--- config.mk ---
export PLATFORM = ihp-sg13g2
export DESIGN_NAME = traffic_controller
export DESIGN_NICKNAME = d
export VERILOG_FILES = /design/src/rtl/traffic_controller.sv
export SDC_FILE = /design/constraint.sdc
export NUM_CORES = 1
export LEC_CHECK = 0
export ABC_CLOCK_PERIOD_IN_PS = 1100
export BUFFER_PORTS_ARGS = -buffer_cell sg13g2_buf_2
export CORE_MARGIN = 20
export CORE_UTILIZATION = 31
export DETAILED_ROUTE_END_ITERATION = 16
export PLACE_DENSITY = 0.58
export SYNTH_ARGS = -nofsm -noshare
export SYNTH_HDL_FRONTEND = slang
export SYNTH_SLANG_ARGS = --single-unit
--- constraint.sdc ---
create_clock -name clk -period 1.1 [get_ports clk]
set_input_delay 0.22 -clock clk [delete_from_list [all_inputs] [get_ports clk]]
set_output_delay 0.22 -clock clk [all_outputs]
set_load 0.01 [all_outputs]
--- src/rtl/traffic_controller.sv ---
// traffic_controller: fixed-time round-robin signal sequencer for a T-junction
// with West, East and North approaches. Each approach runs green, yellow and
// then an all-red clearance before the next approach gets green. The lamps are
// a Moore decode of the state register, so they change in the same cycle as
// the state.
//
// state    | meaning
// ---------+--------------------------------------------------
// W_GREEN  | West pair green, all others red
// W_YELLOW | West pair yellow, all others red
// W_CLEAR  | all red, clearance before East
// E_GREEN  | East pair green, all others red
// E_YELLOW | East pair yellow, all others red
// E_CLEAR  | all red, clearance before North
// N_GREEN  | North pair green, all others red
// N_YELLOW | North pair yellow, all others red
// N_CLEAR  | all red, clearance before West

module traffic_controller #(
    parameter int unsigned GREEN_TIME  = 25,
    parameter int unsigned YELLOW_TIME = 5,
    parameter int unsigned CLEAR_TIME  = 2
) (
    input  logic       clk,
    input  logic       rst,
    output logic [2:0] w_to_e,
    output logic [2:0] w_to_n,
    output logic [2:0] e_to_w,
    output logic [2:0] e_to_n,
    output logic [2:0] n_to_e,
    output logic [2:0] n_to_w
);

    // One-hot lamp codes {red, yellow, green}.
    localparam logic [2:0] LAMP_RED    = 3'b100;
    localparam logic [2:0] LAMP_YELLOW = 3'b010;
    localparam logic [2:0] LAMP_GREEN  = 3'b001;

    // Last counter value of each dwell; the state advances on the edge after
    // the counter reaches this value, giving exactly T cycles per state.
    localparam logic [7:0] GREEN_LAST  = 8'(GREEN_TIME - 1);
    localparam logic [7:0] YELLOW_LAST = 8'(YELLOW_TIME - 1);
    localparam logic [7:0] CLEAR_LAST  = 8'(CLEAR_TIME - 1);

    typedef enum logic [3:0] {
        W_GREEN  = 4'd0,
        W_YELLOW = 4'd1,
        W_CLEAR  = 4'd2,
        E_GREEN  = 4'd3,
        E_YELLOW = 4'd4,
        E_CLEAR  = 4'd5,
        N_GREEN  = 4'd6,
        N_YELLOW = 4'd7,
        N_CLEAR  = 4'd8
    } state_t;

    state_t     state_q;
    state_t     state_d;
    logic [7:0] cnt_q;
    logic [7:0] cnt_d;
    logic [7:0] dwell_last;
    logic [2:0] w_lamp;
    logic [2:0] e_lamp;
    logic [2:0] n_lamp;

    // State and dwell counter registers; reset lands on W_GREEN at once.
    always_ff @(posedge clk or posedge rst) begin
        if (rst) begin
            state_q <= W_GREEN;
            cnt_q   <= 8'd0;
        end else begin
            state_q <= state_d;
            cnt_q   <= cnt_d;
        end
    end

    // Select the terminal count for the kind of state we are in.
    always_comb begin
        dwell_last = CLEAR_LAST;
        case (state_q)
            W_GREEN, E_GREEN, N_GREEN:    dwell_last = GREEN_LAST;
            W_YELLOW, E_YELLOW, N_YELLOW: dwell_last = YELLOW_LAST;
            default:                      dwell_last = CLEAR_LAST;
        endcase
    end

    // Next-state: count up within a state, advance and clear at terminal count.
    always_comb begin
        state_d = state_q;
        cnt_d   = cnt_q + 8'd1;
        if (cnt_q == dwell_last) begin
            cnt_d = 8'd0;
            case (state_q)
                W_GREEN:  state_d = W_YELLOW;
                W_YELLOW: state_d = W_CLEAR;
                W_CLEAR:  state_d = E_GREEN;
                E_GREEN:  state_d = E_YELLOW;
                E_YELLOW: state_d = E_CLEAR;
                E_CLEAR:  state_d = N_GREEN;
                N_GREEN:  state_d = N_YELLOW;
                N_YELLOW: state_d = N_CLEAR;
                N_CLEAR:  state_d = W_GREEN;
                default:  state_d = W_GREEN;
            endcase
        end
        // Unused encodings recover to the start of the rotation.
        if (state_q > N_CLEAR) begin
            state_d = W_GREEN;
            cnt_d   = 8'd0;
        end
    end

    // Moore lamp decode: only the active approach may leave red.
    always_comb begin
        w_lamp = LAMP_RED;
        e_lamp = LAMP_RED;
        n_lamp = LAMP_RED;
        case (state_q)
            W_GREEN:  w_lamp = LAMP_GREEN;
            W_YELLOW: w_lamp = LAMP_YELLOW;
            E_GREEN:  e_lamp = LAMP_GREEN;
            E_YELLOW: e_lamp = LAMP_YELLOW;
            N_GREEN:  n_lamp = LAMP_GREEN;
            N_YELLOW: n_lamp = LAMP_YELLOW;
            default: begin
                w_lamp = LAMP_RED;
                e_lamp = LAMP_RED;
                n_lamp = LAMP_RED;
            end
        endcase
    end

    // Both movements of an approach share one lamp.
    assign w_to_e = w_lamp;
    assign w_to_n = w_lamp;
    assign e_to_w = e_lamp;
    assign e_to_n = e_lamp;
    assign n_to_e = n_lamp;
    assign n_to_w = n_lamp;

endmodule

# [Yosys cells after proc, flatten, opt, wreduce, memory -nomap -nowiden]
# Memory sizes are Yosys's and may differ from the RTL's.
# Index checks and enable logic that the tools add are counted.
[op_classes] add_sub_neg=1 magnitude_cmp=1 eq_ne=6 muxes=8 n_reduce_logical=4
[op_table] op="3-bit case mux with 2 select lines" count=3
[op_table] op="8-bit two-way mux" count=2
[op_table] op="4-bit by 3-bit == test with 1-bit output, second input constant" count=3
[op_table] op="5-bit case mux with 2 select lines" count=1
[op_table] op="8-bit by 1-bit adder with 8-bit output, second input constant" count=1
[op_table] op="8-bit == test" count=1
[op_table] op="4-bit two-way mux" count=2
[op_table] op="3-bit OR reduction" count=2
[op_table] op="4-bit by 1-bit == test with 1-bit output, second input constant" count=1
[op_table] op="4-bit by 2-bit == test with 1-bit output, second input constant" count=1
[op_table] op="4-bit > comparator, second input constant" count=1
[op_table] op="4-bit logical NOT" count=1
[op_table] op="2-bit nonzero test" count=1
[word_totals] regBits=12 rom_bits=64 in_bits=2 out_inout_bits=18 wordCells=23 memories=1
[memory_table] name="(name not given)" words=16 width=4 read_ports=1 rd_clocked_by_memory_dff=0 wr=0 line_no="93" source="case (state_q)"

# [Longest topological paths before layout]
# Gate-level depths: netlist (run 1).
[logic_depth] word_depth=6 depth_mapped=7 depth_no_buf=6

# [Worst setup path after synthesis (run 1)]
# Ideal clock, no wire load.
[synth_timing] path_type="register to register" startpoint="reg state_q[0]" endpoint="reg state_q[2]" setup_time_ns=0.122 t_arrival_ns=0.966 t_required_ns=0.978 path_slack_ns=0.013 path_stages_with_launch=8 n_path_buf=1 period_less_slack_ns=1.087 path_cell_list="dfrbpq_1 buf_16 xor2_1 o21ai_1 nand3_1 nor2b_2 nor3_1 mux2_1"
[synth_via] elab_chain_len=5 elab_cells_between_ends=15 classes_between="order compare: 1; eq/ne: 6; mux: 3; reduce/logical: 4; memory: 1"
[synth_rtl] item="from (decl)" line_no="57" source="state_t state_q;"
[synth_rtl] item="from (signal assigned)" line_no="72" source="state_q <= state_d;"
[synth_rtl] item="4-bit by 1-bit == test with 1-bit output (tied with other cells)" line_no="80" source="case (state_q)"
[synth_rtl] item="3-bit OR reduction" line_no="80"
[synth_rtl] item="5-bit case mux with 2 select lines" line_no="80"
[synth_rtl] item="8-bit == test" line_no="91" source="if (cnt_q == dwell_last) begin"
[synth_rtl] item="2-bit nonzero test (no source line)"
# Several ways; a longest one is shown, not always the timed one. The select of a mux whose other input is x is not followed.
# A chain may end at the register's enable or synchronous reset.

# [Worst setup path after layout (run 1)]
[layout_timing] startpoint="reg state_q[2]" endpoint="out e_to_w[2]"
[layout_via] elab_chain_len=2 elab_cells_between_ends=3 classes_between="eq/ne: 2; mux: 1"
[layout_rtl] item="4-bit by 3-bit == test with 1-bit output or 4-bit by 2-bit == test with 1-bit output (tied branches)" line_no="118" source="case (state_q)"
[layout_rtl] item="3-bit case mux with 2 select lines (*)" line_no="118"
[layout_rtl] item="to (decl)" line_no="28" source="output logic [2:0] e_to_w,"
# Every way passes the cells marked *; elsewhere a longest branch is shown, timed or not.

==> results.md, run 1 <==
- Status: finished, violations left
- Violated checks: negative setup slack
- Reg2reg start: state_q[2]
- Unrepaired setup endpoints after global routing: true
- I/O Pins: 20
- Wirelength per Cell: about 21 um
- DR vias/cell: ~5.5
- Final Cycle Share: 104%
- Ranking of synthesized cells by area: dfrbpq_1 (38%), nor2_1 (12%), xor2_1 (5.6%), buf_1 (4.7%), mux2_1 (4.7%)
- Crit Path Max Fanout: 6
- Synthesized instance count: around 110
- Max-slew violation count: 0
- Reg2reg path depth: 7
- Global route overflow: 0
- Global placement routability congestion: a little over 0.5
- Area share of the largest cell type after synthesis: between 30% and 40%
- Hold_buf cts: 0
- Worst setup EP type: primary output
- Register Area: ~600 um^2
- Max IR drop VDD: 15800 uV
- CTS tree: done
- Hold WC Path Type: reg -> reg
- Metal4 WL: roughly 65 um
- CTS clk-pin slew, worst paths: roughly 0.04 ns
- CTS Root Cell: buf_4
- Crit path DAT: between 0.9 and 1 ns
- Post-synth top area cell: dfrbpq_1
- Setup TNS Final: -0.204 ns
- Post-synth net total: ~110
- DP HPWL: 2190 um
- DRC Markers: 0
- Number of fill cells: around 310
- Netlist Area Pre-Place: 1550 um^2
- Static leakage: roughly 190 nW
- Crit path launch type: flip-flop
- Minimum clock period: 1.14 ns
- #FFs+latches synth: 12
- Endpoints failing hold: 0
- R2R Setup Slk: -0.03 ns
- Power Dens Cells: ~400 nW/um^2
- XOR/XNOR Fraction of Synth Area: around 7.5%
- Site Rows: 18
- Worst R2R End: state_q[2]
- H-tree depth: 1
- Initial antenna violation count: 0
- DRT Pass-1 Iters: 4
- Max Clk Rate: 0.875 GHz
- CTS Buf Count: 3
- Worst Setup Slack, final: -0.0435 ns
- Simple-Gate Fraction of Synth Area: around 30%
- Pre-CTS setup slack: -0.0580 ns
- Proportion of synthesized area in mux cells: under 10%
- Synth unique cells: 27
- Max-cap viol count: 0
- Port bufs: 19
- Final setup viols: 12
- Worst Clk Skew: 0.00259 ns
- Setup Crit Path Kind: reg -> out
- Die area: 12300 um^2
- Post-Layout Cell Count: around 140
- Synthesis-to-finish area growth: 23.3%
- Die width: around 110 um
- Vias in the first global route: around 780
- Data required, critical path: 0.88 ns
- DR vias: roughly 760
- Final WL: 2950 um
- Tapcells: 0
- Wire length on Metal2: approximately 1700 um
- DR WL Metal3: 1150 um
- First-pass GRT wire length: around 4700 um
- Clk buf depth: 2
- Compound-Gate Fraction of Synth Area: around 5.4%
- Proportion of layout cells with a drive suffix above 1: between 40 and 50%
- Max transition margin: between 90 and 100%
- Critical Path Source: state_q[2]
- Area of the multi-input gates: between 800 and 900 um^2
- Yosys warning count: 1
- Avg Cell Area, Syn: 14.7 um^2
- Dpl cells: ~130
- Max-fanout violation count: 0
- Die H: about 110 um
- Largest family of logic cells by synthesized area: simple AND/OR/NAND/NOR gates
- DRT iter0 DRCs: 23
- Nets: roughly 140
- Worst skew pair latency: approximately 0.17 ns
- Hold Path Cell Cnt: 2
- Worst-margin pin slew: around 0.22 ns
- CTS Sinks: 12
- DRT antenna net count: 0
- Largest net degree at the start of global routing: 9
- Seq/Total Area, Yosys: 37.8%
- Setup crit end: e_to_w[2]
- Core ar.: between 4000 and 5000 um^2
- Initial core utilization: approximately a third
- Tot GR Track Use: about 3.4%
- Diode count: 0
[report_power, final]
part / total, W / switching [W] / internal (W)
combinational: 0.0000107 / 0.00000625 / 0.00000440
clock: 0.000186 / 0.0000859 / 0.000100
sequential: 0.000570 / 0 / 0.000570
total: 0.000767 / 0.0000922 / 0.000675
[through the flow]
stage / hold WS (ns) / total power [W] / util [%] / area [um^2]
floorplan: 0.307 / 0.000580 / - / 1550
global placement: 0.328 / 0.000587 / 34.8 / 1670
detailed placement: 0.335 / 0.000587 / 34.8 / 1670
CTS: 0.351 / 0.000772 / 37.3 / 1790
global route: 0.372 / 0.000788 / 39.9 / 1920
finish: 0.343 / 0.000767 / 39.9 / 1920
[state kept, by name, summed over array words and instances, names as in the netlist]
signal and cells:
cnt_q 8, state_q 4
[synthesized netlist by cell type]
master	count
nor2b_1	1
nand3b_1	2
o21ai_1	3
a21oi_1	1
and4_1	1
nor3_1	5
buf_1	10
a22oi_1	2
mux2_1	4
inv_2	1
nand2b_1	5
dfrbpq_1	12
or4_1	1
nor2_1	25
nand4_1	1
xnor2_1	2
a21o_1	2
nand2_1	5
and3_1	1
inv_1	4
buf_8	3
nor2b_2	1
xor2_1	6
and2_1	2
nand3_1	4
buf_4	1
buf_16	1
[critical path, cell delays in order, from the launching register on]
cell and delay, ns:
dfrbpq_2 0.22, buf_8 0.09, buf_8 0.07, buf_1 0.07, nor3_2 0.13, nor2_2 0.07
buf_2 0.10
[final cells by class]
class                      instances  area share, %
sequential                        12           31.0
clock buffer                       3           2.27
multi-input combinational         74           42.0
inverter                           5           1.89
timing repair buffer              44           22.8
[layer usage]
metal   vias up  GRT usage [%]  share of wire (%)
Metal5        -              0                  0
Metal4        0              0                2.2
Metal2      340           9.25                 59
Metal1      409              -                  -
Metal3       10           5.04                 39
[worst min path at each step]
stage,from,endpoint
4_1_cts,cnt_q[7],cnt_q[7]
2_1_floorplan,cnt_q[7],cnt_q[7]
5_1_grt,cnt_q[7],cnt_q[7]
6_report,cnt_q[7],cnt_q[7]
3_5_place_dp,cnt_q[7],cnt_q[7]
3_3_place_gp,cnt_q[7],cnt_q[7]
[logic make-up (layout without fill, tap and decap cells)]
| logic type | Yosys count | in the layout |
|---|---|---|
| simple gates | 54 | 54 |
| flops | 12 | 12 |
| compound gates | 8 | 8 |
| buf+inv | 20 | 52 |
| xor+xnor | 8 | 8 |
| mux | 4 | 4 |
[cells in the final DEF, fill, tap and decap left out]
| master | synthesis | routed |
|---|---|---|
| buf_2 | 0 | 25 |
| nor2_1 | 25 | 15 |
| buf_1 | 10 | 14 |
| nor2_2 | 0 | 10 |
| dfrbpq_1 | 12 | 8 |
| xor2_1 | 6 | 6 |
| nand3_1 | 4 | 4 |
| nand2_1 | 5 | 4 |
| nand2b_1 | 5 | 4 |
| mux2_1 | 4 | 4 |
| buf_4 | 1 | 4 |
| dfrbpq_2 | 0 | 4 |
| buf_8 | 3 | 4 |
| o21ai_1 | 3 | 3 |
| nor3_2 | 0 | 3 |
| inv_2 | 1 | 2 |
| xnor2_1 | 2 | 2 |
| nand3b_1 | 2 | 2 |
| a22oi_1 | 2 | 2 |
| nor3_1 | 5 | 2 |
| inv_1 | 4 | 2 |
| inv_4 | 0 | 1 |
| a21oi_1 | 1 | 1 |
| nand2_2 | 0 | 1 |
| nand2b_2 | 0 | 1 |
| and2_2 | 0 | 1 |
| nor2b_2 | 1 | 1 |
| and4_1 | 1 | 1 |
| and2_1 | 2 | 1 |
| a21o_1 | 2 | 1 |
| and3_1 | 1 | 1 |
| or4_1 | 1 | 1 |
| a21o_2 | 0 | 1 |
| nand4_1 | 1 | 1 |
| nor2b_1 | 1 | 1 |
[repair_timing]
item | CTS | global route
pin swaps | 3 | 12
setup buffers | 6 | 2
setup endpoints to repair | 25 | 28
resized for setup | 10 | 24
No activity file was read; power rests on OpenSTA's default activity.
==> inputs of run 2 (changes only) <==
ABC_CLOCK_PERIOD_IN_PS = 1200   (was 1100)
PLACE_DENSITY = 0.56   (was 0.58)
SKIP_CTS_REPAIR_TIMING = 1   (was default)
clock period = 1.2 ns   (was 1.1 ns; I/O delays follow)
==> run 2 against run 1 <==
  * The run now ends clean
  * Die area did not move
  * Clock skew barely moved
  * Sequential share of layout area rose by 3.5 points
  * Final cell count fell by 7.2%
  * Utilization fell by 4.2 points
  * Total power fell by 8.3%
  * Wire length fell by 12%
  * Largest cell class unchanged
==> results.md, run 2 (synthesis gave the netlist of run 1 again) <==
- Status: complete, no violations
- Most frequent cells in the layout: buf_2 (22), nor2_1 (20), buf_1 (12), dfrbpq_1 (9), xor2_1 (6)
- Initial core utilization: 32.4%
- Worst Setup Slack, final: 0.0876 ns
- Critical Path, Cell by Cell: xor2_1 > o21ai_1 > nand3_1 > nor2b_2 > nor3_1 > mux2_1
- Global route overflow: 0
- Max Clk Rate: about 0.9 GHz
- Crit-path leading delay family: simple AND/OR/NAND/NOR gates
- H-tree depth: 1
- Largest net degree at the start of global routing: 9
- Max-cap viol count: 0
- Final WL: roughly 2600 um
- Worst setup EP type: flip-flop
- CP max stage cell: dfrbpq_2
- Wirelength per Cell: between 20 and 25 um
- Hold WC Path Type: reg -> reg
- DRT Pass-1 Iters: 3
- Initial antenna violation count: 0
- CP peak stage delay: 0.23 ns
- Data required, critical path: around 1.3 ns
- CTS Sinks: 12
- Worst Clk Skew: 0.00231 ns
- Worst skew pair latency: 0.17 ns
- Synthesis-to-finish area growth: 10.4%
- Commonest non-fill, non-tap cell in the layout: buf_2
- DR WL Metal3: around 1100 um
- Max FFs per register: 8
- Vias in the first global route: approximately 730
- Unrepaired setup endpoints after global routing: true
- Post-Layout Cell Count: between 100 and 150
- Static leakage: between 150 and 200 nW
- Max-fanout violation count: 0
- CP Buf/Inv Count: 0
- Crit path DAT: roughly 1.2 ns
- Proportion of layout cells with a drive suffix above 1: between 20 and 30%
- Register Area: a little under 600 um^2
- Minimum clock period: ~1.1 ns
- First-pass GRT wire length: between 4000 and 5000 um
- Setup Crit Path Kind: reg -> reg
- Pre-CTS setup slack: just over 0.05 ns
- CTS Buf Count: 3
- Clk buf depth: 2
- DR vias/cell: 5.55
- DP HPWL: 2090 um
- Final setup viols: 0
- Power Dens Cells: roughly 400 nW/um^2
- DRT iter0 DRCs: 48
- Dpl cells: around 120
- Tot GR Track Use: 3.02%
- Worst-margin pin slew: around 0.14 ns
- Top flop regs: cnt_q (8), state_q (4)
- CTS Root Cell: buf_4
- Max IR drop VDD: 2440 uV
- Top reg by flops: cnt_q
- Die H: about 110 um
- DR vias: 710
- CTS clk-pin slew, worst paths: about 0.04 ns
- Tapcells: 0
- I/O Pins: 20
- Crit path launch type: flip-flop
- DRT antenna net count: 0
- Core ar.: slightly below 5000 um^2
- Global placement routability congestion: 0.519
- Site Rows: 18
- Die width: 111 um
- Number of fill cells: 322
- Metal4 WL: ~4 um
- Endpoints failing hold: 0
- Port bufs: 19
- Max-slew violation count: 0
- CTS tree: done
- Nets: between 100 and 150
- Die area: between 10000 and 15000 um^2
- Diode count: 0
- Crit Path Max Fanout: 8
- Area of the multi-input gates: around 760 um^2
- Wire length on Metal2: roughly 1500 um
- Max transition margin: between 90% and 100%
- DRC Markers: 0
- Final Cycle Share: between 90 and 100%
==> run 2: report_power, final <==
part           internal, W  switching [W]
registers         0.000523              0
logic           0.00000181     0.00000527
clock network    0.0000919      0.0000821
total             0.000616      0.0000874
==> run 2: worst paths after layout <==
| path | cells after the start | from | slack [ns] | endpoint |
|---|---|---|---|---|
| worst max-delay path | 6 | state_q[1] | 0.09 | state_q[2] |
| worst min-delay path | 2 | cnt_q[7] | 0.33 | cnt_q[7] |
| worst max register to register | 6 | state_q[1] | 0.09 | state_q[2] |
| worst min register to register | 2 | cnt_q[7] | 0.33 | cnt_q[7] |
| max in group asynchronous | 3 | rst | 0.63 | cnt_q[2] |
| min in group asynchronous | 2 | rst | 0.36 | state_q[0] |
==> run 2: worst register-to-register path, stage by stage, from the launching register on <==
cell and delay (ns):
dfrbpq_2 0.23, xor2_1 0.11, o21ai_1 0.12, nand3_1 0.10
nor2b_2 0.12, nor3_1 0.13, mux2_1 0.18
==> run 2: layout make-up <==
class	count	share of cell area [%]
multi-input combinational	74	44.5
sequential	12	34.6
clock buffer	3	2.54
timing repair buffer	34	16.7
inverter	5	1.69
==> run 2: routing by layer <==
layer   GRT usage [%]  vias to the layer above  share of wire, %
Metal5              0                        -                 0
Metal4              0                        0              0.15
Metal3           4.25                        4                42
Metal2           8.38                      317                58
Metal1              -                      389                 -
==> run 2: per-stage QoR <==
stage | utilization (%) | power (W) | cell area, um^2 | setup TNS [ns] | hold WS, ns
2_1_floorplan | - | 0.000532 | 1550 | 0 | 0.307
3_3_place_gp | 33.8 | 0.000535 | 1620 | 0 | 0.332
3_5_place_dp | 33.8 | 0.000536 | 1620 | 0 | 0.320
4_1_cts | 34.7 | 0.000710 | 1670 | -0.298 | 0.339
5_1_grt | 35.8 | 0.000726 | 1720 | -0.0181 | 0.365
6_report | 35.8 | 0.000704 | 1720 | 0 | 0.334
==> inputs of run 3 (changes only) <==
GPL_TIMING_DRIVEN = 0   (was default)
==> run 3 against run 2 <==
  * Via count is 9.7% higher
  * Largest power group unchanged
  * Sequential power barely moved
  * The run now ends with negative setup slack unresolved
  * Final cell count up 13%
  * Worst setup slack worse by 0.10 ns
==> results.md, run 3 (synthesis gave the netlist of run 1 again) <==
- CTS clk-pin slew, worst paths: around 0.05 ns
- DRT iter0 DRCs: between 40 and 50
- Final setup viols: 7
- Largest net degree at the start of global routing: 9
- Data required, critical path: ~1.3 ns
- Top reg by flops: cnt_q
- Endpoints failing hold: 0
- Synthesis-to-finish area growth: 35.7%
- CTS Sinks: 12
- Hold slack: roughly 0.34 ns
- Die area: roughly 12000 um^2
- Port bufs: 19
- Site Rows: 18
- Nets: between 100 and 150
- Crit path launch type: flip-flop
- Status: finished, violations left
- Tapcells: 0
- Placed cell areas: about 1800 um^2
- Pre-CTS setup slack: -0.203 ns
- Worst Setup Slack, final: -0.0142 ns
- Power Dens Cells: 337 nW/um^2
- Top flop regs: cnt_q (8), state_q (4)
- I/O Pins: 20
- First-pass GRT wire length: approximately 4600 um
- Wirelength per Cell: 21.5 um
- Tot GR Track Use: under 10%
- Core ar.: ~4800 um^2
- Max IR drop VDD: 2810 uV
- Max FFs per register: 8
- Dpl cells: approximately 130
- Post-Layout Cell Count: between 100 and 150
- Static leakage: approximately 180 nW
- Max transition margin: 90.1%
- Worst Clk Skew: 0.00828 ns
- DRT Pass-1 Iters: 4
- Final instance area: roughly 2100 um^2
- Final Cycle Share: 101%
- DR vias: between 700 and 800
- Max-fanout violation count: 0
- Proportion of layout cells with a drive suffix above 1: 42.8%
- Global route overflow: 0
- DP HPWL: roughly 2300 um
- Vias in the first global route: ~760
- Max-slew violation count: 0
- Crit Path Max Fanout: 8
- Final WL: ~3100 um
- R2R Setup Slk: -0.01 ns
- Minimum clock period: around 1.2 ns
- Crit path DAT: 1.27 ns
- Die width: approximately 110 um
- DR vias/cell: roughly 5.4
- Worst skew pair latency: approximately 0.18 ns
- Worst-margin pin slew: 0.249 ns
- Max Clk Rate: 0.824 GHz
- Commonest non-fill, non-tap cell in the layout: buf_2
- Setup Crit Path Kind: reg -> reg
- Hold WC Path Type: reg -> reg
- Violated checks: negative setup slack
- Clk buf depth: 2
- Unrepaired setup endpoints after global routing: true
- Total chip power: approximately 0.00071 W
- CTS tree: done
- DRT antenna net count: 0
- Worst setup EP type: flip-flop
- Initial core utilization: ~32%
- Initial antenna violation count: 0
- CTS Root Cell: buf_4
- Max-cap viol count: 0
- CTS Buf Count: 3
- Die H: ~110 um
- DRC Markers: 0
- H-tree depth: 1
- Global placement routability congestion: approximately 0.52
- Diode count: 0
- Most frequent cells in the layout: buf_2 (22), buf_1 (21), nor2_2 (14), nor2_1 (11), dfrbpq_1 (9)
## run 3: changes by cell type in the layout (fill, tap and decap cells not counted), sizes merged
cell	previous run	this run
buf	37	54
## run 3: area by class of cell
cell class	instances	area (um^2)
clock buffer	3	43.5
multi-input combinational	74	824
inverter	5	39.9
fill	316	2690
sequential	12	593
buffer	13	172
timing repair buffer	38	437
## run 3: report_power, final
group	total, W	internal [W]	switching, W
logic	0.00000789	0.00000195	0.00000591
registers	0.000522	0.000522	0
clock network	0.000182	0.0000922	0.0000896
## run 3: final timing paths
| check | end | start | depth (start not counted) |
|---|---|---|---|
| setup / recovery | cnt_q[0] | state_q[1] | 9 |
| hold / removal | cnt_q[7] | cnt_q[7] | 2 |
| setup reg to reg | cnt_q[0] | state_q[1] | 9 |
| hold reg to reg | cnt_q[7] | cnt_q[7] | 2 |
| max in group asynchronous | cnt_q[0] | rst | 3 |
| min in group asynchronous | cnt_q[3] | rst | 3 |
## run 3: per-layer routing
metal / share of wire [%] / wire length [um] / GRT usage [%]
Metal5: 0 / 0 / 0
Metal4: 0.67 / 21 / 0
Metal3: 38 / 1200 / 4.75
Metal2: 61 / 1900 / 9.21
## run 3: worst max-delay path, cell delays in order (launching register included)
cell      delay (ns)
dfrbpq_2        0.20
buf_8           0.08
buf_16          0.07
xor2_1          0.10
o21ai_1         0.14
a22oi_1         0.11
nor2b_2         0.13
o21ai_1         0.08
buf_2           0.12
nor2_2          0.05
## run 3: metrics by stage
step	TNS (ns)	util, %
after floorplan	0	-
after global placement	0	36.0
after detailed placement	-2.00	36.9
after CTS	-4.50	37.8
after global routing	-0.791	44.0
final	-0.0588	44.0
